`config.mk`:
```
export PLATFORM = asap7
export DESIGN_NAME = pwm_fade_controller_flat
export DESIGN_NICKNAME = d
export VERILOG_FILES = /design/src/rtl/pwm_fade_if.sv /design/src/rtl/pwm_fade_controller.sv /design/src/flat_wrapper.sv
export SDC_FILE = /design/constraint.sdc
export NUM_CORES = 1
export LEC_CHECK = 0
export BUFFER_PORTS_ARGS = -buffer_cell BUFx2_ASAP7_75t_R
export CORE_MARGIN = 1
export CORE_UTILIZATION = 45
export CORNER = BC
export CTS_CLUSTER_SIZE = 20
export DETAILED_ROUTE_END_ITERATION = 7
export GPL_ROUTABILITY_DRIVEN = 0
export PLACE_DENSITY = 0.62
export SLEW_MARGIN = 10
export SYNTH_ARGS = -nofsm -noshare
export SYNTH_HDL_FRONTEND = slang
export SYNTH_SLANG_ARGS = --single-unit
```
`constraint.sdc`:
```
# times in ps, capacitances in fF
create_clock -name clk -period 1350 [get_ports clk]
set_input_delay 135 -clock clk [delete_from_list [all_inputs] [get_ports clk]]
set_output_delay 135 -clock clk [all_outputs]
set_load 1 [all_outputs]
```
`src/rtl/pwm_fade_if.sv`:
```
// pwm_fade_if: config handshake carrying target, step and prescaler into the fade controller
interface pwm_fade_if #(
  parameter int DUTY_W  = 8,
  parameter int PRESC_W = 16
);
  logic               cfg_valid;
  logic               cfg_ready;
  logic [DUTY_W-1:0]  cfg_target;
  logic [DUTY_W-1:0]  cfg_step;
  logic [PRESC_W-1:0] cfg_presc;
  modport master (output cfg_valid, cfg_target, cfg_step, cfg_presc, input cfg_ready);
  modport slave  (input cfg_valid, cfg_target, cfg_step, cfg_presc, output cfg_ready);
endinterface

```
`src/rtl/pwm_fade_controller.sv`:
```
// pwm_fade_controller: ramps duty_o to a commanded target in clamped steps at a prescaled tick rate
// FADE_BREATHE_EN makes the ramp ping-pong endlessly between the accept-time duty and the target
module pwm_fade_controller #(
  parameter int DUTY_W    = 8,
  parameter int PRESC_W   = 16,
  parameter int INIT_DUTY = 0
) (
  input  logic              clk,
  input  logic              rst,
  pwm_fade_if.slave         cfg,
  input  logic              abort_i,
  output logic [DUTY_W-1:0] duty_o,
  output logic              busy_o,
  output logic              done_o
);
  typedef enum logic [1:0] {IDLE, RAMP, HOLD} state_t;
  localparam logic [DUTY_W-1:0] INIT = DUTY_W'(INIT_DUTY);
  state_t             state_q, state_d;
  logic [DUTY_W-1:0]  duty_q, duty_d, target_q, target_d, step_q, step_d, nxt;
  logic [PRESC_W-1:0] presc_q, presc_d, cnt_q, cnt_d;
  logic               up_q, up_d, busy_q, busy_d, done_q, done_d;
  logic               accept, same, tick, land;
  logic [DUTY_W:0]    sum, diff;
`ifdef FADE_BREATHE_EN
  logic [DUTY_W-1:0]  origin_q, origin_d;
  assign cfg.cfg_ready = !abort_i;
`else
  assign cfg.cfg_ready = (state_q != RAMP) && !abort_i;
`endif
  assign accept = cfg.cfg_valid && cfg.cfg_ready;
  assign same   = cfg.cfg_target == duty_q;
  assign tick   = (state_q == RAMP) && (cnt_q == presc_q);
  // one extra bit so the clamp sees carry/borrow instead of a wrapped value
  assign sum    = {1'b0, duty_q} + {1'b0, step_q};
  assign diff   = {1'b0, duty_q} - {1'b0, step_q};
  assign nxt    = up_q ? ((sum >= {1'b0, target_q}) ? target_q : sum[DUTY_W-1:0])
                       : ((diff[DUTY_W] || diff[DUTY_W-1:0] <= target_q) ? target_q : diff[DUTY_W-1:0]);
  assign land   = tick && !abort_i && (nxt == target_q);
  always_ff @(posedge clk or posedge rst) begin
    if (rst) begin
      state_q  <= IDLE;
      duty_q   <= INIT;
      target_q <= '0;
      step_q   <= '0;
      presc_q  <= '0;
      cnt_q    <= '0;
      up_q     <= 1'b0;
      busy_q   <= 1'b0;
      done_q   <= 1'b0;
`ifdef FADE_BREATHE_EN
      origin_q <= '0;
`endif
    end else begin
      state_q  <= state_d;
      duty_q   <= duty_d;
      target_q <= target_d;
      step_q   <= step_d;
      presc_q  <= presc_d;
      cnt_q    <= cnt_d;
      up_q     <= up_d;
      busy_q   <= busy_d;
      done_q   <= done_d;
`ifdef FADE_BREATHE_EN
      origin_q <= origin_d;
`endif
    end
  end
  always_comb begin
`ifdef FADE_BREATHE_EN
    state_d = abort_i ? IDLE : accept ? (same ? HOLD : RAMP) : state_q;
`else
    state_d = abort_i ? IDLE : accept ? (same ? HOLD : RAMP) : land ? HOLD : state_q;
`endif
  end
  always_comb begin
    duty_d   = (tick && !abort_i && !accept) ? nxt : duty_q;
    cnt_d    = tick ? '0 : (state_q == RAMP) ? cnt_q + 1'b1 : cnt_q;
    target_d = target_q;
    step_d   = step_q;
    presc_d  = presc_q;
    up_d     = up_q;
`ifdef FADE_BREATHE_EN
    origin_d = origin_q;
`endif
    if (accept) begin
      target_d = cfg.cfg_target;
      step_d   = (cfg.cfg_step == '0) ? DUTY_W'(1) : cfg.cfg_step;
      presc_d  = cfg.cfg_presc;
      up_d     = cfg.cfg_target > duty_q;
      cnt_d    = '0;
`ifdef FADE_BREATHE_EN
      origin_d = duty_q;
    end else if (land) begin
      target_d = origin_q;
      origin_d = target_q;
      up_d     = !up_q;
`endif
    end
  end
  always_comb begin
    busy_d = state_d == RAMP;
    done_d = !abort_i && ((accept && same) || (land && !accept));
  end
  assign duty_o = duty_q;
  assign busy_o = busy_q;
  assign done_o = done_q;
endmodule

```
`src/flat_wrapper.sv`:
```
// flat-port wrapper written by rule: the top's interface ports become plain ports
module pwm_fade_controller_flat 
#(
  parameter int DUTY_W    = 8,
  parameter int PRESC_W   = 16,
  parameter int INIT_DUTY = 0
)
  (clk, rst, abort_i, duty_o, busy_o, done_o, cfg_cfg_valid, cfg_cfg_target, cfg_cfg_step, cfg_cfg_presc, cfg_cfg_ready);
  pwm_fade_if #(.DUTY_W(DUTY_W), .PRESC_W(PRESC_W)) cfg_i ();
  input  logic clk;
  input  logic rst;
  input  logic abort_i;
  output logic [DUTY_W-1:0] duty_o;
  output logic busy_o;
  output logic done_o;
  input wire logic [$bits(cfg_i.cfg_valid)-1:0] cfg_cfg_valid;
  input wire logic [$bits(cfg_i.cfg_target)-1:0] cfg_cfg_target;
  input wire logic [$bits(cfg_i.cfg_step)-1:0] cfg_cfg_step;
  input wire logic [$bits(cfg_i.cfg_presc)-1:0] cfg_cfg_presc;
  output wire logic [$bits(cfg_i.cfg_ready)-1:0] cfg_cfg_ready;
  assign cfg_i.cfg_valid = cfg_cfg_valid;
  assign cfg_i.cfg_target = cfg_cfg_target;
  assign cfg_i.cfg_step = cfg_cfg_step;
  assign cfg_i.cfg_presc = cfg_cfg_presc;
  assign cfg_cfg_ready = cfg_i.cfg_ready;
  pwm_fade_controller #(.DUTY_W(DUTY_W), .PRESC_W(PRESC_W), .INIT_DUTY(INIT_DUTY)) u_core (.clk(clk), .rst(rst), .cfg(cfg_i), .abort_i(abort_i), .duty_o(duty_o), .busy_o(busy_o), .done_o(done_o));
endmodule
```
`asap7_excerpts/config.mk`:
```
# Some lines of asap7/config.mk
# A value set with ?= is a default, which the design's own settings replace.
export DONT_USE_CELLS          = *x1p*_ASAP7* *xp*_ASAP7*
export DONT_USE_CELLS          += SDF* ICG*
export PLACE_DENSITY ?= 0.60
export MIN_ROUTING_LAYER       ?= M2
export MIN_CLK_ROUTING_LAYER   ?= M4
export MAX_ROUTING_LAYER       ?= M7
```
`asap7_excerpts/tech.lef`:
```
# Some lines of asap7/lef/asap7_tech_1x_201209.lef
LAYER M2
  TYPE ROUTING ;
  DIRECTION HORIZONTAL ;
  WIDTH 0.018 ;
  PITCH 0.045 0.036 ;
END M2
LAYER M3
  TYPE ROUTING ;
  DIRECTION VERTICAL ;
  PITCH 0.036 ;
  WIDTH 0.018 ;
END M3
LAYER M4
  TYPE ROUTING ;
  DIRECTION HORIZONTAL ;
  PITCH 0.048 ;
  WIDTH 0.024 ;
END M4
LAYER M5
  TYPE ROUTING ;
  DIRECTION VERTICAL ;
  PITCH 0.048 ;
  WIDTH 0.024 ;
END M5
LAYER M6
  TYPE ROUTING ;
  DIRECTION HORIZONTAL ;
  PITCH 0.064 ;
  WIDTH 0.032 ;
END M6
LAYER M7
  TYPE ROUTING ;
  DIRECTION VERTICAL ;
  PITCH 0.064 ;
  WIDTH 0.032 ;
  TYPE ROUTING ;
  DIRECTION VERTICAL ;
END M7
# Some lines of asap7/lef/asap7sc7p5t_28_R_1x_220121a.lef
SITE asap7sc7p5t
  CLASS CORE ;
  SIZE 0.054 BY 0.270 ;
END asap7sc7p5t
```
`asap7_excerpts/setRC.tcl`:
```
# Some lines of asap7/setRC.tcl
# Resistance in kohm and capacitance in fF, per um of wire. Final timing uses extracted values instead.
set_layer_rc -layer M2 -resistance 4.62311E-02 -capacitance 1.84542E-01
set_layer_rc -layer M3 -resistance 3.63251E-02 -capacitance 1.53955E-01
set_layer_rc -layer M4 -resistance 2.03083E-02 -capacitance 1.89434E-01
set_layer_rc -layer M5 -resistance 1.93005E-02 -capacitance 1.71593E-01
set_layer_rc -layer M6 -resistance 1.18619E-02 -capacitance 1.76146E-01
set_layer_rc -layer M7 -resistance 1.25311E-02 -capacitance 1.47030E-01
set_wire_rc -signal -resistance 3.23151E-02 -capacitance 1.73323E-01
set_wire_rc -clock -resistance 5.13971E-02 -capacitance 1.44549E-01
```
`asap7_excerpts/cells.lib`:
```
/* An excerpt, not the whole library; the values are those that the flow read. Cells: for some kinds
   of gate, the type with the most instances after synthesis (run 1). It also covers part of the
   worst setup path after synthesis (run 1). Delay tables are given for some arcs of that path, cut
   to the rows and columns near its slews and loads. Where several tables fit an arc's edges, the
   slowest sets its delay; tables that set no delay on this path are left out. The other tables are
   samples, cut to their first index points. All files have the units and conditions of the first.
   Everything else is left out. */
/* asap7/lib/NLDM/asap7sc7p5t_AO_RVT_FF_nldm_211120.lib.gz */
library (asap7sc7p5t_AO_RVT_FF_nldm_211120) {
  delay_model : table_lookup;
  capacitive_load_unit (1,ff);
  leakage_power_unit : "1pW";
  time_unit : "1ps";
  voltage_unit : "1V";
  nom_temperature : 0;
  nom_voltage : 0.77;
  operating_conditions (PVT_0P77V_0C) {
    process : 1;
    temperature : 0;
    voltage : 0.77;
  }
  lu_table_template (delay_template_7x7_x1) {
    variable_1 : input_net_transition;
    variable_2 : total_output_net_capacitance;
  }
  cell (AO21x1_ASAP7_75t_R) {
    area : 0.08748;
    pin (Y) {
      direction : output;
      function : "(A1 * A2) + (B)";
      timing () {
        related_pin : "A1";
        timing_sense : positive_unate;
        timing_type : combinational;
        cell_fall (delay_template_7x7_x1) {
          index_1 ("5, 10, 20");
          index_2 ("1.44, 2.88");
          values ( \
            "16.4411, 20.2241", \
            "17.9323, 21.7202", \
            "20.8265, 24.6215" \
          );
        }
      }
    }
    pin (A1) {
      direction : input;
      capacitance : 0.620008;
    }
    pin (A2) {
      direction : input;
      capacitance : 0.634173;
    }
    pin (B) {
      direction : input;
      capacitance : 0.634463;
    }
  }
}
/* asap7/lib/NLDM/asap7sc7p5t_INVBUF_RVT_FF_nldm_220122.lib.gz */
library (asap7sc7p5t_INVBUF_RVT_FF_nldm_211120) {
  lu_table_template (delay_template_7x7_x1) {
    variable_1 : input_net_transition;
    variable_2 : total_output_net_capacitance;
  }
  cell (BUFx6f_ASAP7_75t_R) {
    area : 0.1458;
    pin (Y) {
      direction : output;
      function : "A";
      timing () {
        related_pin : "A";
        timing_sense : positive_unate;
        timing_type : combinational;
        cell_rise (delay_template_7x7_x1) {
          index_1 ("5, 10, 20");
          index_2 ("2.88, 5.76, 11.52");
          values ( \
            "11.1796, 12.8783, 15.8158", \
            "12.7552, 14.4453, 17.3573", \
            "15.2904, 17.0001, 19.9247" \
          );
        }
      }
    }
    pin (A) {
      direction : input;
      capacitance : 1.33316;
    }
  }
}
/* asap7/lib/NLDM/asap7sc7p5t_OA_RVT_FF_nldm_211120.lib.gz */
library (asap7sc7p5t_OA_RVT_FF_nldm_211120) {
  lu_table_template (delay_template_7x7_x1) {
    variable_1 : input_net_transition;
    variable_2 : total_output_net_capacitance;
  }
  power_lut_template (power_template_7x7_x1) {
    variable_1 : input_transition_time;
    variable_2 : total_output_net_capacitance;
  }
  cell (OA211x2_ASAP7_75t_R) {
    area : 0.11664;
    pin (Y) {
      direction : output;
      function : "(A1 * B * C) + (A2 * B * C)";
      timing () {
        related_pin : "C";
        timing_sense : positive_unate;
        timing_type : combinational;
        when : "(A1 * !A2 * B)";
        cell_rise (delay_template_7x7_x1) {
          index_1 ("5, 10, 20");
          index_2 ("1.44, 2.88");
          values ( \
            "20.1835, 23.0649", \
            "20.9652, 23.8461", \
            "22.3236, 25.1895" \
          );
        }
      }
    }
    pin (A1) {
      direction : input;
      capacitance : 0.541166;
    }
    pin (A2) {
      direction : input;
      capacitance : 0.570419;
    }
    pin (B) {
      direction : input;
      capacitance : 0.437017;
    }
    pin (C) {
      direction : input;
      capacitance : 0.447261;
    }
  }
  cell (OA21x2_ASAP7_75t_R) {
    area : 0.10206;
    leakage_power () {
      value : 118.393;
    }
    pin (Y) {
      direction : output;
      function : "(A1 * B) + (A2 * B)";
      internal_power () {
        related_pin : "B";
        when : "(!A1 * A2)";
        rise_power (power_template_7x7_x1) {
          index_1 ("5, 10");
          index_2 ("1.44, 2.88");
          values ( \
            "0.2211, 0.231332", \
            "0.215092, 0.224645" \
          );
        }
      }
    }
    pin (A1) {
      direction : input;
      capacitance : 0.618357;
    }
    pin (A2) {
      direction : input;
      capacitance : 0.64849;
    }
    pin (B) {
      direction : input;
      capacitance : 0.636321;
    }
  }
}
/* asap7/lib/NLDM/asap7sc7p5t_SIMPLE_RVT_FF_nldm_211120.lib.gz */
library (asap7sc7p5t_SIMPLE_RVT_FF_nldm_250407) {
  lu_table_template (delay_template_7x7) {
    variable_1 : input_net_transition;
    variable_2 : total_output_net_capacitance;
  }
  cell (MAJx2_ASAP7_75t_R) {
    area : 0.13122;
    pin (Y) {
      direction : output;
      function : "(A * B) + (A * C) + (B * C)";
      timing () {
        related_pin : "C";
        timing_sense : positive_unate;
        timing_type : combinational;
        when : "(!A * B)";
        cell_fall (delay_template_7x7) {
          index_1 ("5, 10, 20");
          index_2 ("1.44, 2.88");
          values ( \
            "19.4787, 22.0238", \
            "20.8327, 23.3755", \
            "23.2751, 25.8125" \
          );
        }
      }
    }
    pin (A) {
      direction : input;
      capacitance : 0.660089;
    }
    pin (B) {
      direction : input;
      capacitance : 1.2507;
    }
    pin (C) {
      direction : input;
      capacitance : 1.07706;
    }
  }
  cell (NAND2x1_ASAP7_75t_R) {
    area : 0.08748;
    cell_leakage_power : 73.0228;
    leakage_power () {
      value : 73.0228;
    }
    pin (Y) {
      direction : output;
      function : "(!A) + (!B)";
    }
    pin (A) {
      direction : input;
      capacitance : 1.07898;
    }
    pin (B) {
      direction : input;
      capacitance : 1.08055;
    }
  }
  cell (OR4x1_ASAP7_75t_R) {
    area : 0.10206;
    pin (Y) {
      direction : output;
      function : "(A) + (B) + (C) + (D)";
      timing () {
        related_pin : "D";
        timing_sense : positive_unate;
        timing_type : combinational;
        cell_fall (delay_template_7x7) {
          index_1 ("5, 10, 20");
          index_2 ("0.72, 1.44, 2.88");
          values ( \
            "25.4774, 28.3551, 33.0621", \
            "26.2724, 29.148, 33.85", \
            "27.7786, 30.6621, 35.3639" \
          );
        }
      }
    }
    pin (A) {
      direction : input;
      capacitance : 0.65693;
    }
    pin (B) {
      direction : input;
      capacitance : 0.613645;
    }
    pin (C) {
      direction : input;
      capacitance : 0.612334;
    }
    pin (D) {
      direction : input;
      capacitance : 0.630443;
    }
  }
  cell (XNOR2x2_ASAP7_75t_R) {
    area : 0.16038;
    pin (Y) {
      direction : output;
      function : "(A * B) + (!A * !B)";
      timing () {
        related_pin : "B";
        timing_sense : negative_unate;
        timing_type : combinational;
        when : "!A";
        cell_fall (delay_template_7x7) {
          index_1 ("40, 80, 160");
          index_2 ("1.44, 2.88");
          values ( \
            "30.3133, 32.8804", \
            "34.0129, 36.5606", \
            "38.8308, 41.4018" \
          );
        }
      }
    }
    pin (A) {
      direction : input;
      capacitance : 1.08224;
    }
    pin (B) {
      direction : input;
      capacitance : 1.01434;
    }
  }
}
/* asap7/lib/NLDM/asap7sc7p5t_SEQ_RVT_FF_nldm_220123.lib */
library (asap7sc7p5t_SEQ_RVT_FF_nldm_220123) {
  lu_table_template (delay_template_7x7) {
    variable_1 : input_net_transition;
    variable_2 : total_output_net_capacitance;
  }
  power_lut_template (passive_power_template_7x1) {
    variable_1 : input_transition_time;
  }
  cell (DFFASRHQNx1_ASAP7_75t_R) {
    area : 0.37908;
    leakage_power () {
      value : 190.671;
    }
    pin (QN) {
      direction : output;
      function : "IQN";
      timing () {
        related_pin : "CLK";
        timing_sense : non_unate;
        timing_type : rising_edge;
        cell_fall (delay_template_7x7) {
          index_1 ("5, 10, 20");
          index_2 ("5.76, 11.52");
          values ( \
            "56.3899, 71.9257", \
            "57.9249, 73.4601", \
            "60.73, 76.2625" \
          );
        }
      }
    }
    pin (CLK) {
      direction : input;
      capacitance : 0.503152;
      internal_power () {
        when : "(!D * !RESETN * !SETN * !QN)";
        rise_power (passive_power_template_7x1) {
          index_1 ("5, 10");
          values ( \
            "0.3345, 0.32966" \
          );
        }
      }
    }
    pin (D) {
      direction : input;
      capacitance : 0.623429;
    }
    pin (RESETN) {
      direction : input;
      capacitance : 0.802909;
    }
    pin (SETN) {
      direction : input;
      capacitance : 1.16446;
    }
    ff (IQN,IQNN) {
      clear : "!SETN";
      clocked_on : "CLK";
      next_state : "!D";
      preset : "!RESETN";
    }
  }
}
```
---- Yosys cells after proc, flatten, opt, wreduce, memory -nomap -nowiden ----
Index checks and enable logic that the tools add are counted.
W data, S select, Z words.
word-level totals
  flip-flop bits (word level) ............. 61
  input port bits ......................... 36
  logic and storage cells ................. 47
operators by class
  magnitude comparators ................... 3
  multiplexer cells ....................... 11
  reduce and logical (&&, ||, !) cells .... 15
  equal/unequal tests ..................... 6
  add/subtract/negate cells ............... 3
operators by type and width
  cell                     number
  $mux W16                 3
  $mux W8                  4
  $add A16 B1 Y16 const B  1
  $eq A16 B16 Y1           1
  $eq A8 B8 Y1             2
  $add A8 B8 Y9            1
  $ge A9 B8 Y1             1
  $logic_and A1 B1 Y1      9
  $sub A8 B8 Y9            1
  $gt A8 B8 Y1             1
  $le A8 B8 Y1             1
  $logic_not A8 Y1         1
  $mux W2                  4
  $eq A2 B1 Y1 const B     2
  $reduce_bool A3 Y1       1
  $logic_not A1 Y1         2
  $logic_or A1 B1 Y1       2
  $ne A2 B1 Y1 const B     1

---- Longest topological paths before layout ----
Gate-level depths: netlist (run 1).
  depth after elaboration ................. 11
  mapped depth ............................ 17

---- Worst setup path before layout (run 1) ----
Ideal clock, no wire load.
  kind .................................... reg-to-reg
  start ................................... register u_core.duty_q[1], in the netlist u_core.duty_o[1]
  end ..................................... register u_core.state_q[1]
  stages on the path, launching flop included .. 16
  data arrival time ....................... 424.0 ps
  data required time ...................... 1,334.6 ps
  setup slack ............................. 910.6 ps
  path through ............................ DFFASRHQNx1 OA211x2 OR4x1 AO21x1 MAJx2 MAJx2 FAx1 XNOR2x2 NOR2x1 OA211x2 BUFx6f NOR2x2 OA211x2 OR4x1 OR5x1 AOI211x1
on the way
  cells in the longest elaborated chain, start to end .. 10
  elaborated cells between the ends (all ways) .. 15
  classes of those cells .................. 2 x add/sub; 2 x order compare; 2 x eq/ne; 7 x mux; 2 x reduce/logical
RTL lines
  what                    RTL line                   source
  from (decl)             pwm_fade_controller.sv:19  logic [DUTY_W-1:0] duty_q, duty_d, target_q, target_d, step_q, step_d, nxt;
  from (signal assigned)  pwm_fade_controller.sv:55  duty_q <= duty_d;
  $sub A8 B8 Y9           pwm_fade_controller.sv:35  assign diff = {1'b0, duty_q} - {1'b0, step_q};
  $le A8 B8 Y1            pwm_fade_controller.sv:37  : ((diff[DUTY_W] || diff[DUTY_W-1:0] <= target_q) ? target_q : diff[DUTY_W-1:0]);
  $logic_or A1 B1 Y1      pwm_fade_controller.sv:37
  $mux W8                 pwm_fade_controller.sv:37
  $mux W8                 pwm_fade_controller.sv:36  assign nxt = up_q ? ((sum >= {1'b0, target_q}) ? target_q : sum[DUTY_W-1:0])
  $eq A8 B8 Y1            pwm_fade_controller.sv:38  assign land = tick && !abort_i && (nxt == target_q);
  $logic_and A1 B1 Y1     pwm_fade_controller.sv:38
  $mux W2                 pwm_fade_controller.sv:72  state_d = abort_i ? IDLE : accept ? (same ? HOLD : RAMP) : land ? HOLD : state_q;
  $mux W2 * (2 in a row)  pwm_fade_controller.sv:72
  net u_core.state_d[1]   pwm_fade_controller.sv:18  state_t state_q, state_d;
  to (signal assigned)    pwm_fade_controller.sv:54  state_q <= state_d;
  to (decl)               pwm_fade_controller.sv:18
The timed path passes the listed nets; every way through them passes the cells marked *.
A chain may end at the register's enable or synchronous reset.

---- Worst setup path after layout (run 1) ----
  start ................................... register u_core.duty_q[2], in the netlist u_core.duty_o[2]
  end ..................................... register u_core.state_q[1]
Same word-level chain as after synthesis.

---- Use of the excerpt's cells after synthesis (run 1) ----
cells by type
  library cell                   number  area of all instances (µm²)
  DFFASRHQNx1                    61      23.124
  OA21x2                         49      5.001
  NAND2x1                        47      4.112
  XNOR2x2                        33      5.293
  AO21x1                         29      2.537
  OA211x2                        20      2.333
  MAJx2                          16      2.100
  OR4x1                          15      1.531
  BUFx6f                         2       0.292
  types not in the excerpt (33)  260     25.588
  all cells                      532     71.909

---- Cell delays on the worst setup path before layout (run 1) ----
Ideal clock, no wire load.
start of the path
  kind .................................... reg-to-reg
  launch clock arrival .................... 0.0 ps
arcs
  library cell  arc      edges       input slew (ps)  fanout  load capacitance (fF)  arc delay (ps)
  DFFASRHQNx1   CLK->QN  rise->fall  0.0              8       6.37                   56.5
  OA211x2       B->Y     fall->fall  43.3             5       3.76                   42.4
  OR4x1         D->Y     fall->fall  17.1             1       0.61                   26.9
  AO21x1        A1->Y    fall->fall  9.3              2       2.00                   19.2
  MAJx2         C->Y     fall->fall  13.1             1       1.08                   21.0
  MAJx2         C->Y     fall->fall  7.9              1       1.65                   20.6
  FAx1          CI->SN   fall->rise  9.5              3       2.22                   44.9
  XNOR2x2       B->Y     rise->fall  54.1             1       1.10                   31.0
  NOR2x1        B->Y     fall->rise  8.5              1       0.45                   6.2
  OA211x2       C->Y     rise->rise  10.5             1       1.33                   20.8
  BUFx6f        A->Y     rise->rise  9.9              6       5.68                   14.4
  NOR2x2        A->Y     rise->fall  9.1              9       5.10                   12.7
  OA211x2       C->Y     fall->fall  20.2             1       0.63                   30.4
  OR4x1         D->Y     fall->fall  9.2              1       0.56                   25.5
  OR5x1         E->Y     fall->fall  9.1              3       2.60                   39.5
  AOI211x1      A1->Y    fall->rise  21.2             1       0.62                   11.9
end of the path
  data arrival time ....................... 424.0 ps
  data required time ...................... 1,334.6 ps
  setup slack ............................. 910.6 ps

==> results of run 1 <==
[placed cells by master, fill, tap and decap left out, drive strengths merged]
master / n
DFFASRHQN: 61
TIEHI: 61
BUF: 60
OA21: 49
INV: 49
NAND2: 47
XNOR2: 34
AND3: 33
AO21: 29
XOR2: 22
OR3: 20
OA211: 20
AND2: 18
MAJ: 16
OR4: 15
AND4: 11
OAI21: 11
OR5: 10
OR2: 10
AO22: 10
NOR2: 6
AOI211: 4
AOI22: 3
AND5: 3
AO32: 3
AO221: 3
FA: 3
OA222: 2
OA22: 2
OA31: 2
AOI21: 2
NOR3: 1
AO222: 1
OAI22: 1
AO31: 1
[worst max path at each step]
stage | from | endpoint | slack, ps | cells past startpoint
after CTS | u_core.duty_o[2] | u_core.state_q[1] | 869 | 14
after global placement | u_core.duty_o[2] | u_core.state_q[1] | 880 | 14
after detailed placement | u_core.duty_o[2] | u_core.state_q[1] | 871 | 14
after floorplan | u_core.duty_o[1] | u_core.state_q[1] | 911 | 15
final | u_core.duty_o[2] | u_core.state_q[1] | 864 | 14
after global routing | u_core.duty_o[2] | u_core.state_q[1] | 850 | 14
[per-stage QoR]
step	util	cell area (sq um)	worst slack [ps]	hold WS, ps
final	0.513	80.1	864	49.7
after global routing	0.513	80.1	850	51.6
after CTS	0.513	80.1	869	49.6
after detailed placement	0.500	78.1	871	49.4
after global placement	0.500	78.1	880	49.8
after floorplan	-	74.5	911	48.3
[where the power goes]
group          internal [W]  switching (W)  total [W]
Sequential        0.0000651      0.0000158  0.0000809
Combinational     0.0000856      0.0000739   0.000160
Clock             0.0000340      0.0000280  0.0000620
[critical path, stage by stage (launching register included)]
cell,delay (ps)
DFFASRHQNx1,73
OA222x2,40
OR4x1,28
AO21x1,20
MAJx2,21
MAJx2,21
FAx1,50
XNOR2x2,32
NOR2x1,7
OA211x2,29
NOR2x2,27
OA211x2,39
OR4x1,26
OR5x1,40
AOI211x1,12
[logic make-up (layout without fill, tap and decap cells)]
| family | count (synthesis) | after routing | share of synthesized area |
|---|---|---|---|
| and+or+nand+nor | 174 | 174 | 0.224 |
| AOI/OAI and AO/OA | 143 | 143 | 0.226 |
| buffers and inverters | 78 | 109 | 0.0647 |
| DFF | 61 | 61 | 0.322 |
| xor gates and xnor gates | 56 | 56 | 0.125 |
| adders and majority gates | 19 | 19 | 0.0377 |
| other | 1 | 61 | 0.000608 |
[cell type report]
| class | instances | area, sq um | share of cell area |
|---|---|---|---|
| Clock buffer | 13 | 1.74 | 0.0217 |
| Sequential cell | 61 | 23.1 | 0.289 |
| Multi-Input combinational cell | 392 | 44.1 | 0.551 |
| Tie cell | 61 | 2.67 | 0.0333 |
| Timing Repair Buffer | 47 | 3.44 | 0.0430 |
| Tap cell | 92 | 2.68 | 0.0335 |
| Inverter | 46 | 2.06 | 0.0257 |
| Clock inverter | 3 | 0.292 | 0.00364 |
[per-layer routing]
| metal | vias to the layer above | wire length [microns] | share of wire |
|---|---|---|---|
| M1 | 1992 | - | - |
| M2 | 3034 | 664 | 0.41 |
| M3 | 331 | 757 | 0.47 |
| M4 | 35 | 156 | 0.097 |
| M5 | 0 | 30 | 0.019 |
| M6 | 0 | 0 | 0 |
| M7 | - | 0 | 0 |
[state kept, by name (all words and copies together) (netlist names)]
register	count
u_core.cnt_q	16
u_core.presc_q	16
u_core.duty_o	8
u_core.step_q	8
u_core.target_q	8
u_core.state_q	2
u_core.busy_o	1
u_core.done_o	1
u_core.up_q	1
==> metrics.txt, run 1 <==
outcome finished, final reports clean; overall power 0.000302 W; GRT overflow 0; area grow syn2layout 11.4%; fin. max-slew vios 0; Worst Hold Class reg -> reg; CTS clk-pin slew, worst paths roughly 18 ps; Yosys cell types 42; Die W 14.6 microns; RSZ-0062 raised after global routing false; share of cells above drive strength 1 0.392; Final ANT Viol Nets 0; pin count of the biggest net entering global routing 62; vias 5392; Final setup viols 0; Clock Skews around 3.9 ps; DRT iter0 DRCs approximately 170; Synth Instances between 500 and 600; Cell Area, Synth 71.9 sq um; Placed Cells incl. Taps roughly 700; GR Util M4 0.0290; final hold vios 0; Detailed Route WL 1.61 mm; Yosys top cell area share 0.322; drt wl/cell 2.25 microns; Most Crowded Layer GR M2; core area 156 sq um; # clock sinks roughly 60; minimum clock period 486 ps; non-filler cells in the finished layout about 720; Max IR drop VDD 0.000735 V; Synth top cells by count DFFASRHQNx1 (61), OA21x2 (49), NAND2x1 (47); Initial Utilization 0.460; post-cts repair resize count 0; Yosys warning count 1; maxcap violations 0; element type at the critical path start flop; Hold Crit Depth 2; worst r2r path cells 14; DP HPWL 1.21 mm; Slew HR 0.260; setup tns final 0 ps; CTS Buf Count 9; commonest register cell after synthesis DFFASRHQNx1; floorplan row count 46; Worst Path Required 1383 ps; die height 14.6 microns; area of the die 214 sq um; DR pass1 iterations 6; Slew @ Worst Pin about 240 ps; I/O pin cnt 47; f_max a little over 2000 MHz; Fillers 852; R2R Setup Slk 864 ps; first-pass GRT wire length about 2.5 mm; clk buf depth 2; critical path capture point type flop; Worst Hold End u_core.presc_q[6]; post-synthesis sequential area ratio 0.322; fin nets 657; Pleak 44.4 nW; Setup Crit Path Kind reg -> reg; number of global-route vias before repair ~4800; FF+latch count, synth 61; CTS tree built; port bufs 46; Power Density 3780 mW/mm^2; ys async rst share 1.00; Hold Startpoint u_core.presc_q[6]; Clk Latency, worst-skew pair 48 ps; share of the cycle needed by the critical path after routing 0.360; postcts setup bufs 0; Critical Path AT 519 ps; Mapped Avg Cell Area 0.135 sq um; # diodes 0; post-synth top area cell DFFASRHQNx1; most common cell in the netlist DFFASRHQNx1; drc violations 0; most area-consuming cells after synthesis DFFASRHQNx1 (32%), XNOR2x2 (7.4%), OA21x2 (7.0%); M2 Use GR 0.235; root buf cell BUFx4; M3 usage 0.173; Total GRT Usage 0.0932; hold_buf cts 0; r2r startpoint u_core.duty_o[2]; RR Endpoint u_core.state_q[1]; crit-path max FO 18; vias per cell 7.54; H-tree levels 3
Note: power is estimated with default switching activity, not from simulation.
==> run 2, diff against run 1 <==
--- a/config.mk
+++ b/config.mk
@@ -5,6 +5,7 @@
 export SDC_FILE = /design/constraint.sdc
 export NUM_CORES = 1
 export LEC_CHECK = 0
+export ABC_AREA = 1
 export BUFFER_PORTS_ARGS = -buffer_cell BUFx2_ASAP7_75t_R
 export CORE_MARGIN = 1
 export CORE_UTILIZATION = 45
@@ -12,7 +13,7 @@
 export CTS_CLUSTER_SIZE = 20
 export DETAILED_ROUTE_END_ITERATION = 7
 export GPL_ROUTABILITY_DRIVEN = 0
-export PLACE_DENSITY = 0.62
+export PLACE_DENSITY = 0.61
 export SLEW_MARGIN = 10
 export SYNTH_ARGS = -nofsm -noshare
 export SYNTH_HDL_FRONTEND = slang
==> constraint.sdc (replaced) <==
# times in ps, capacitances in fF
create_clock -name clk -period 480 [get_ports clk]
set_input_delay 48 -clock clk [delete_from_list [all_inputs] [get_ports clk]]
set_output_delay 48 -clock clk [all_outputs]
set_load 1 [all_outputs]
==> metrics.txt, run 2 <==
outcome finished, final reports clean (unchanged); most common cell in the netlist INVx1 (was DFFASRHQNx1); Final setup viols 0 (unchanged); Setup Crit Path Kind reg -> reg (unchanged); internal power 0.000434 W (was 0.000185 W); M4 WL post-DR 177 microns (was 156 microns); clk buf depth 2 (unchanged); Final ANT Viol Nets 0 (unchanged); Clock Power Share 0.193 (was 0.205); Slew @ Worst Pin 210 ps (was 237 ps); Cell Area, Synth 85.5 sq um (was 71.9 sq um); CTS tree built (unchanged); post-synth top area cell DFFASRHQNx1 (unchanged); Critical Path AT 493 ps (was 519 ps); final core occ 0.508 (was 0.513); critical path capture point type flop (unchanged); number of global-route vias before repair 5764 (was 4778); GRT overflow 0 (unchanged); M2 wire length 810 microns (was 664 microns); minimum clock period 458 ps (was 486 ps); DP HPWL 1.56 mm (was 1.21 mm); Detailed Route WL 1.93 mm (was 1.61 mm); post-synthesis adder-cell area fraction 0.0133 (was 0.0377); most area-consuming cells after synthesis DFFASRHQNx1 (27%), NOR2x1 (8.8%), AOI21x1 (6.8%) (was DFFASRHQNx1 (32%), XNOR2x2 (7.4%), OA21x2 (7.0%)); NetSw 0.000380 W (was 0.000118 W); Yosys top cell area share 0.270 (was 0.322); port bufs 46 (unchanged); most common cell after layout, fill and taps aside INVx1; xor/xnor cell area share of the yosys netlist 0.0789 (was 0.125); drt wl/cell 2.13 microns (was 2.25 microns); Max IR drop VDD 0.00177 V (was 0.000735 V); cell area after layout 94.1 sq um (was 80.1 sq um); Yosys cell types 45 (was 42); area of the die 249 sq um (was 214 sq um); die height 15.8 microns (was 14.6 microns); Power Density 8650 mW/mm^2 (was 3780 mW/mm^2); Total GRT Usage 0.0969 (was 0.0932); Initial Utilization 0.462 (was 0.460); RSZ-0062 raised after global routing false (unchanged); overall power 0.000814 W (was 0.000302 W); element type at the critical path start flop (unchanged); I/O pin cnt 47 (unchanged); share of the cycle needed by the critical path after routing 0.954 (was 0.360); fin nets 840 (was 657); Worst Path Required 515 ps (was 1383 ps); hold_buf cts 0 (unchanged); Simple-Gate Fraction of Synth Area 0.309 (was 0.224); DRT iter0 DRCs 168 (was 172); final hold vios 0 (unchanged); share of total power in sequential cells 0.259 (was 0.268); Top Metal Used M5 (unchanged); CTS Buf Count 9 (unchanged); most frequent cells in the layout INVx1 (107), NOR2x1 (86), NAND2x1 (66) (was DFFASRHQNx1 (61), TIEHIx1 (61), OA21x2 (49)); fin. max-slew vios 0 (unchanged); core area 185 sq um (was 156 sq um); maxcap violations 0 (unchanged); Synth top cells by count INVx1 (108), NOR2x1 (86), NAND2x1 (66) (was DFFASRHQNx1 (61), OA21x2 (49), NAND2x1 (47)); postcts setup bufs 0 (unchanged); Worst Hold Class in -> reg (was reg -> reg); Synth Instances 706 (was 532); post-synthesis compound-gate area fraction 0.234 (was 0.226); Logic pwr share 0.548 (was 0.527); drc violations 0 (unchanged); Top Registers u_core.cnt_q (16), u_core.presc_q (16) (unchanged); post-cts repair resize count 0 (unchanged); Die W 15.8 microns (was 14.6 microns); post-synthesis sequential area ratio 0.270 (was 0.322); Yosys warning count 1 (unchanged); Mapped Avg Cell Area 0.121 sq um (was 0.135 sq um); vias per cell 6.92 (was 7.54); crit-path max FO 7 (was 18); DR pass1 iterations 4 (was 6); area grow syn2layout 10.0% (was 11.4%); root buf cell BUFx4 (unchanged); main combinational cell family by area after synthesis simple AND/OR/NAND/NOR gates (was compound AO/OA/AOI/OAI gates); H-tree levels 3 (unchanged); Clock Skews 4.23 ps (was 3.88 ps); share of cells above drive strength 1 0.231 (was 0.392); CTS clk-pin slew, worst paths 18 ps (about the same); commonest register cell after synthesis DFFASRHQNx1 (unchanged); M3 Wirelength 905 microns (was 757 microns); switching part of the total 0.466 (was 0.389); pin count of the biggest net entering global routing 62 (unchanged); placed instance area 92.3 sq um (was 78.1 sq um); vias 6263 (was 5392); # diodes 0 (unchanged); f_max 2180 MHz (was 2060 MHz); Pleak 52.4 nW (was 44.4 nW); setup tns final 0 ps (unchanged); floorplan row count 50 (was 46); first-pass GRT wire length 3.02 mm (was 2.50 mm); # clock sinks 61 (unchanged); FF+latch count, synth 61 (unchanged); Clk Latency, worst-skew pair 48 ps (about the same); Hold Slack 12.4 ps (was 49.7 ps); ys async rst share 1.00 (unchanged); Slew HR 0.342 (was 0.260)
-- run 2: cell types whose count changed after synthesis, moves of 24 or more --
cell     previous run  this run
AO21x1             29        53
AOI21x1             2        50
INVx1              44       108
NOR2x1              5        86
OA21x2             49        18
OAI21x1            11        44
-- run 2: area by class of cell --
| cell class | count | area, sq um |
|---|---|---|
| clock buffers | 13 | 1.57 |
| clock inverters | 2 | 0.190 |
| fillers | 1027 | 91.1 |
| inverters | 116 | 5.32 |
| multi-input cells | 499 | 54.3 |
| flip-flops and latches | 61 | 23.1 |
| well taps | 100 | 2.92 |
| tie cells | 61 | 2.67 |
| repair buffers | 53 | 3.97 |
-- run 2: path summary, 6_finish.rpt --
path,from,to,slack (ps),cells after the start
worst min-delay path,cfg_cfg_presc[4],u_core.presc_q[4],12,2
worst max-delay path,u_core.step_q[4],u_core.state_q[0],22,22
max in group asynchronous,rst,u_core.duty_o[7],389,2
worst max register to register,u_core.step_q[4],u_core.state_q[0],22,22
worst min register to register,u_core.step_q[0],u_core.step_q[0],50,1
min in group asynchronous,rst,u_core.duty_o[2],44,2
-- run 2: cells by family after synthesis --
family	count (synthesis)
AND/OR/NAND/NOR	267
flip-flops	61
other	1
XOR/XNOR	42
adder cells (fa/ha/maj)	7
AO/OA/AOI/OAI	183
buffers and inverters	145
-- run 2: stage by stage --
step	setup slack [ps]	instances
2_1_floorplan	44.3	766
3_3_place_gp	33.6	890
3_5_place_dp	26.7	890
4_1_cts	23.4	905
5_1_grt	2.76	905
6_report	21.9	905
-- run 2: critical path, cell delays in order (launching register included) --
cell and delay, ps:
DFFASRHQNx1 62, XOR2x2 44, AO21x1 18, AOI21x1 9
OR2x2 18, AO22x1 21, FAx1 30, INVx1 17
OA21x2 21, INVx1 10, AO21x1 19, AOI21x1 13
INVx1 10, OAI21x1 30, NAND2x1 12, AOI21x1 21
INVx1 13, AOI21x1 10, NOR2x1 12, NAND2x1 12
NOR2x1 11, AO21x2 23, NOR2x2 7
-- run 2: per-layer routing --
metal,up-vias,GRT usage
M1,2401,-
M2,3500,0.249
M3,333,0.185
M4,29,0.0223
M5,0,0.0169
M6,0,0
M7,-,0
-- run 2: power groups by stage --
stage	clock [W]	sequential [W]	combinational [W]
after floorplan	0	0.000193	0.000423
after global placement	0	0.000214	0.000441
after detailed placement	0	0.000214	0.000445
after CTS	0.000160	0.000211	0.000445
after global routing	0.000167	0.000213	0.000466
final	0.000157	0.000211	0.000446
==> run 3, diff against run 2 <==
--- a/config.mk
+++ b/config.mk
@@ -13,7 +13,7 @@
 export CTS_CLUSTER_SIZE = 20
 export DETAILED_ROUTE_END_ITERATION = 7
 export GPL_ROUTABILITY_DRIVEN = 0
-export PLACE_DENSITY = 0.61
+export PLACE_DENSITY = 0.69
 export SLEW_MARGIN = 10
 export SYNTH_ARGS = -nofsm -noshare
 export SYNTH_HDL_FRONTEND = slang
==> metrics.txt, run 3 (synthesis results as in run 2) <==
share of the cycle needed by the critical path after routing 0.945 (was 0.954); area of the die 249 sq um (unchanged); most common cell after layout, fill and taps aside INVx1 (unchanged); fin nets 843 (was 840); H-tree levels 3 (unchanged); Final ANT Viol Nets 0 (unchanged); share of cells above drive strength 1 0.235 (was 0.231); Max IR drop VDD 0.00235 V (was 0.00177 V); f_max 2200 MHz (was 2180 MHz); post-cts repair resize count 0 (unchanged); CTS tree built (unchanged); maxcap violations 0 (unchanged); Setup Crit Path Kind reg -> reg (unchanged); Fillers 1062 (was 1027); fin. max-slew vios 0 (unchanged); root buf cell BUFx4 (unchanged); Critical Path AT 488 ps (was 493 ps); CP max-delay cell DFFASRHQNx1 (unchanged); element type at the critical path start flop (unchanged); Slew @ Worst Pin 209 ps (was 210 ps); overall power 0.000830 W (was 0.000814 W); Initial Utilization 0.462 (unchanged); Pleak 52.9 nW (was 52.4 nW); Hold Slack 10.6 ps (was 12.4 ps); Clk Latency, worst-skew pair 48 ps (about the same); DRT iter0 DRCs 101 (was 168); first-pass GRT wire length 2.85 mm (was 3.02 mm); drc violations 0 (unchanged); Final setup viols 0 (unchanged); # clock sinks 61 (unchanged); die height 15.8 microns (unchanged); Worst Hold Class in -> reg (unchanged); # diodes 0 (unchanged); Total GRT Usage 0.0907 (was 0.0969); area grow syn2layout 10.6% (was 10.0%); critical path capture point type flop (unchanged); pin count of the biggest net entering global routing 62 (unchanged); Clock Skews 3.55 ps (was 4.23 ps); port bufs 46 (unchanged); Die W 15.8 microns (unchanged); number of global-route vias before repair 5697 (was 5764); DR pass1 iterations 4 (unchanged); Detailed Route WL 1.82 mm (was 1.93 mm); vias 6242 (was 6263); Worst Path Required 514 ps (was 515 ps); crit path cell chain NAND2x1 -> INVx1 -> FAx1 -> INVx1 -> NOR2x2 -> NAND2x2 -> NAND2x1 -> XOR2x2 -> NOR2x2 -> AOI21x1 -> NAND2x1 -> NOR2x1 -> AOI21x1 -> NAND2x2 -> INVx6 -> NAND2x1 -> NAND2x1 -> AOI21x1 -> NOR2x1 -> NAND2x1 -> NOR2x1 -> AO21x2 -> NOR2x2 (was XOR2x2 -> AO21x1 -> AOI21x1 -> OR2x2 -> AO22x1 -> FAx1 -> INVx1 -> OA21x2 -> INVx1 -> AO21x1 -> AOI21x1 -> INVx1 -> OAI21x1 -> NAND2x1 -> AOI21x1 -> INVx1 -> AOI21x1 -> NOR2x1 -> NAND2x1 -> NOR2x1 -> AO21x2 -> NOR2x2); Place WS 33.4 ps (was 26.7 ps); CP max stage delay 60 ps (was 62 ps); clk buf depth 2 (unchanged); floorplan row count 50 (unchanged); I/O pin cnt 47 (unchanged); Power Density 8770 mW/mm^2 (was 8650 mW/mm^2); crit-path max FO 9 (was 7); vias per cell 6.87 (was 6.92); Critical Path Most Common Cell NAND2x1; Slew HR 0.348 (was 0.342); most frequent cells in the layout INVx1 (107), NOR2x1 (86), NAND2x1 (66) (unchanged); register area 23.1 sq um (unchanged); drt wl/cell 2.00 microns (was 2.13 microns); DP HPWL 1.46 mm (was 1.56 mm); CTS clk-pin slew, worst paths 19 ps (was 18 ps); GRT overflow 0 (unchanged); Multi-input gate area 54.3 sq um (unchanged); postcts setup bufs 0 (unchanged); Top Registers u_core.cnt_q (16), u_core.presc_q (16) (unchanged); hold_buf cts 0 (unchanged); setup tns final 0 ps (unchanged); minimum clock period 454 ps (was 458 ps); RSZ-0062 raised after global routing false (unchanged); PnR worst setup slack 26.4 ps (was 21.9 ps); final hold vios 0 (unchanged); core area 185 sq um (unchanged); outcome finished, final reports clean (unchanged); CTS Buf Count 9 (unchanged)
## run 3: final cells by class
cell class,count,area share
clock buffer,13,0.0183
inverter,116,0.0563
clock inverter,3,0.00293
multi-input combinational,499,0.574
timing repair buffer,56,0.0447
sequential,61,0.244
tap,100,0.0308
tie,61,0.0282
## run 3: worst max-delay path: cells and delay by family, from the launching register on
family,cells,cell delay [ps]
buf+inv,3,48
simple gates,14,202
fa+ha+maj,1,18
compound gates,4,70
xor+xnor,1,34
flops,1,60
## run 3: layer usage
| metal | track usage | routed length [microns] | vias to the layer above |
|---|---|---|---|
| M1 | - | - | 2409 |
| M7 | 0 | 0 | - |
| M2 | 0.224 | 758 | 3466 |
| M6 | 0 | 0 | 0 |
| M3 | 0.176 | 858 | 329 |
| M5 | 0.0150 | 32 | 0 |
| M4 | 0.0293 | 166 | 38 |
## run 3: metrics by stage
step	area, sq um	utilization	cells
2_1_floorplan	88.1	-	766
3_3_place_gp	92.6	0.500	893
3_5_place_dp	92.6	0.500	893
4_1_cts	94.6	0.511	909
5_1_grt	94.6	0.511	909
6_report	94.6	0.511	909
## run 3: worst paths after layout
check                                          to  cells past startpoint             start  slack (ps)
worst max-delay path            u_core.state_q[0]                     23  u_core.duty_o[0]          26
worst min-delay path            u_core.presc_q[4]                      2  cfg_cfg_presc[4]          11
worst max register to register  u_core.state_q[0]                     23  u_core.duty_o[0]          26
worst min register to register   u_core.step_q[0]                      1  u_core.step_q[0]          49
max in group asynchronous        u_core.duty_o[6]                      2               rst         391
min in group asynchronous        u_core.duty_o[2]                      2               rst          45
## run 3: where the power goes
part	internal [W]	switching (W)	total, W
sequential	0.000170	0.0000378	0.000208
combinational	0.000183	0.000265	0.000448
clock	0.0000954	0.0000784	0.000174
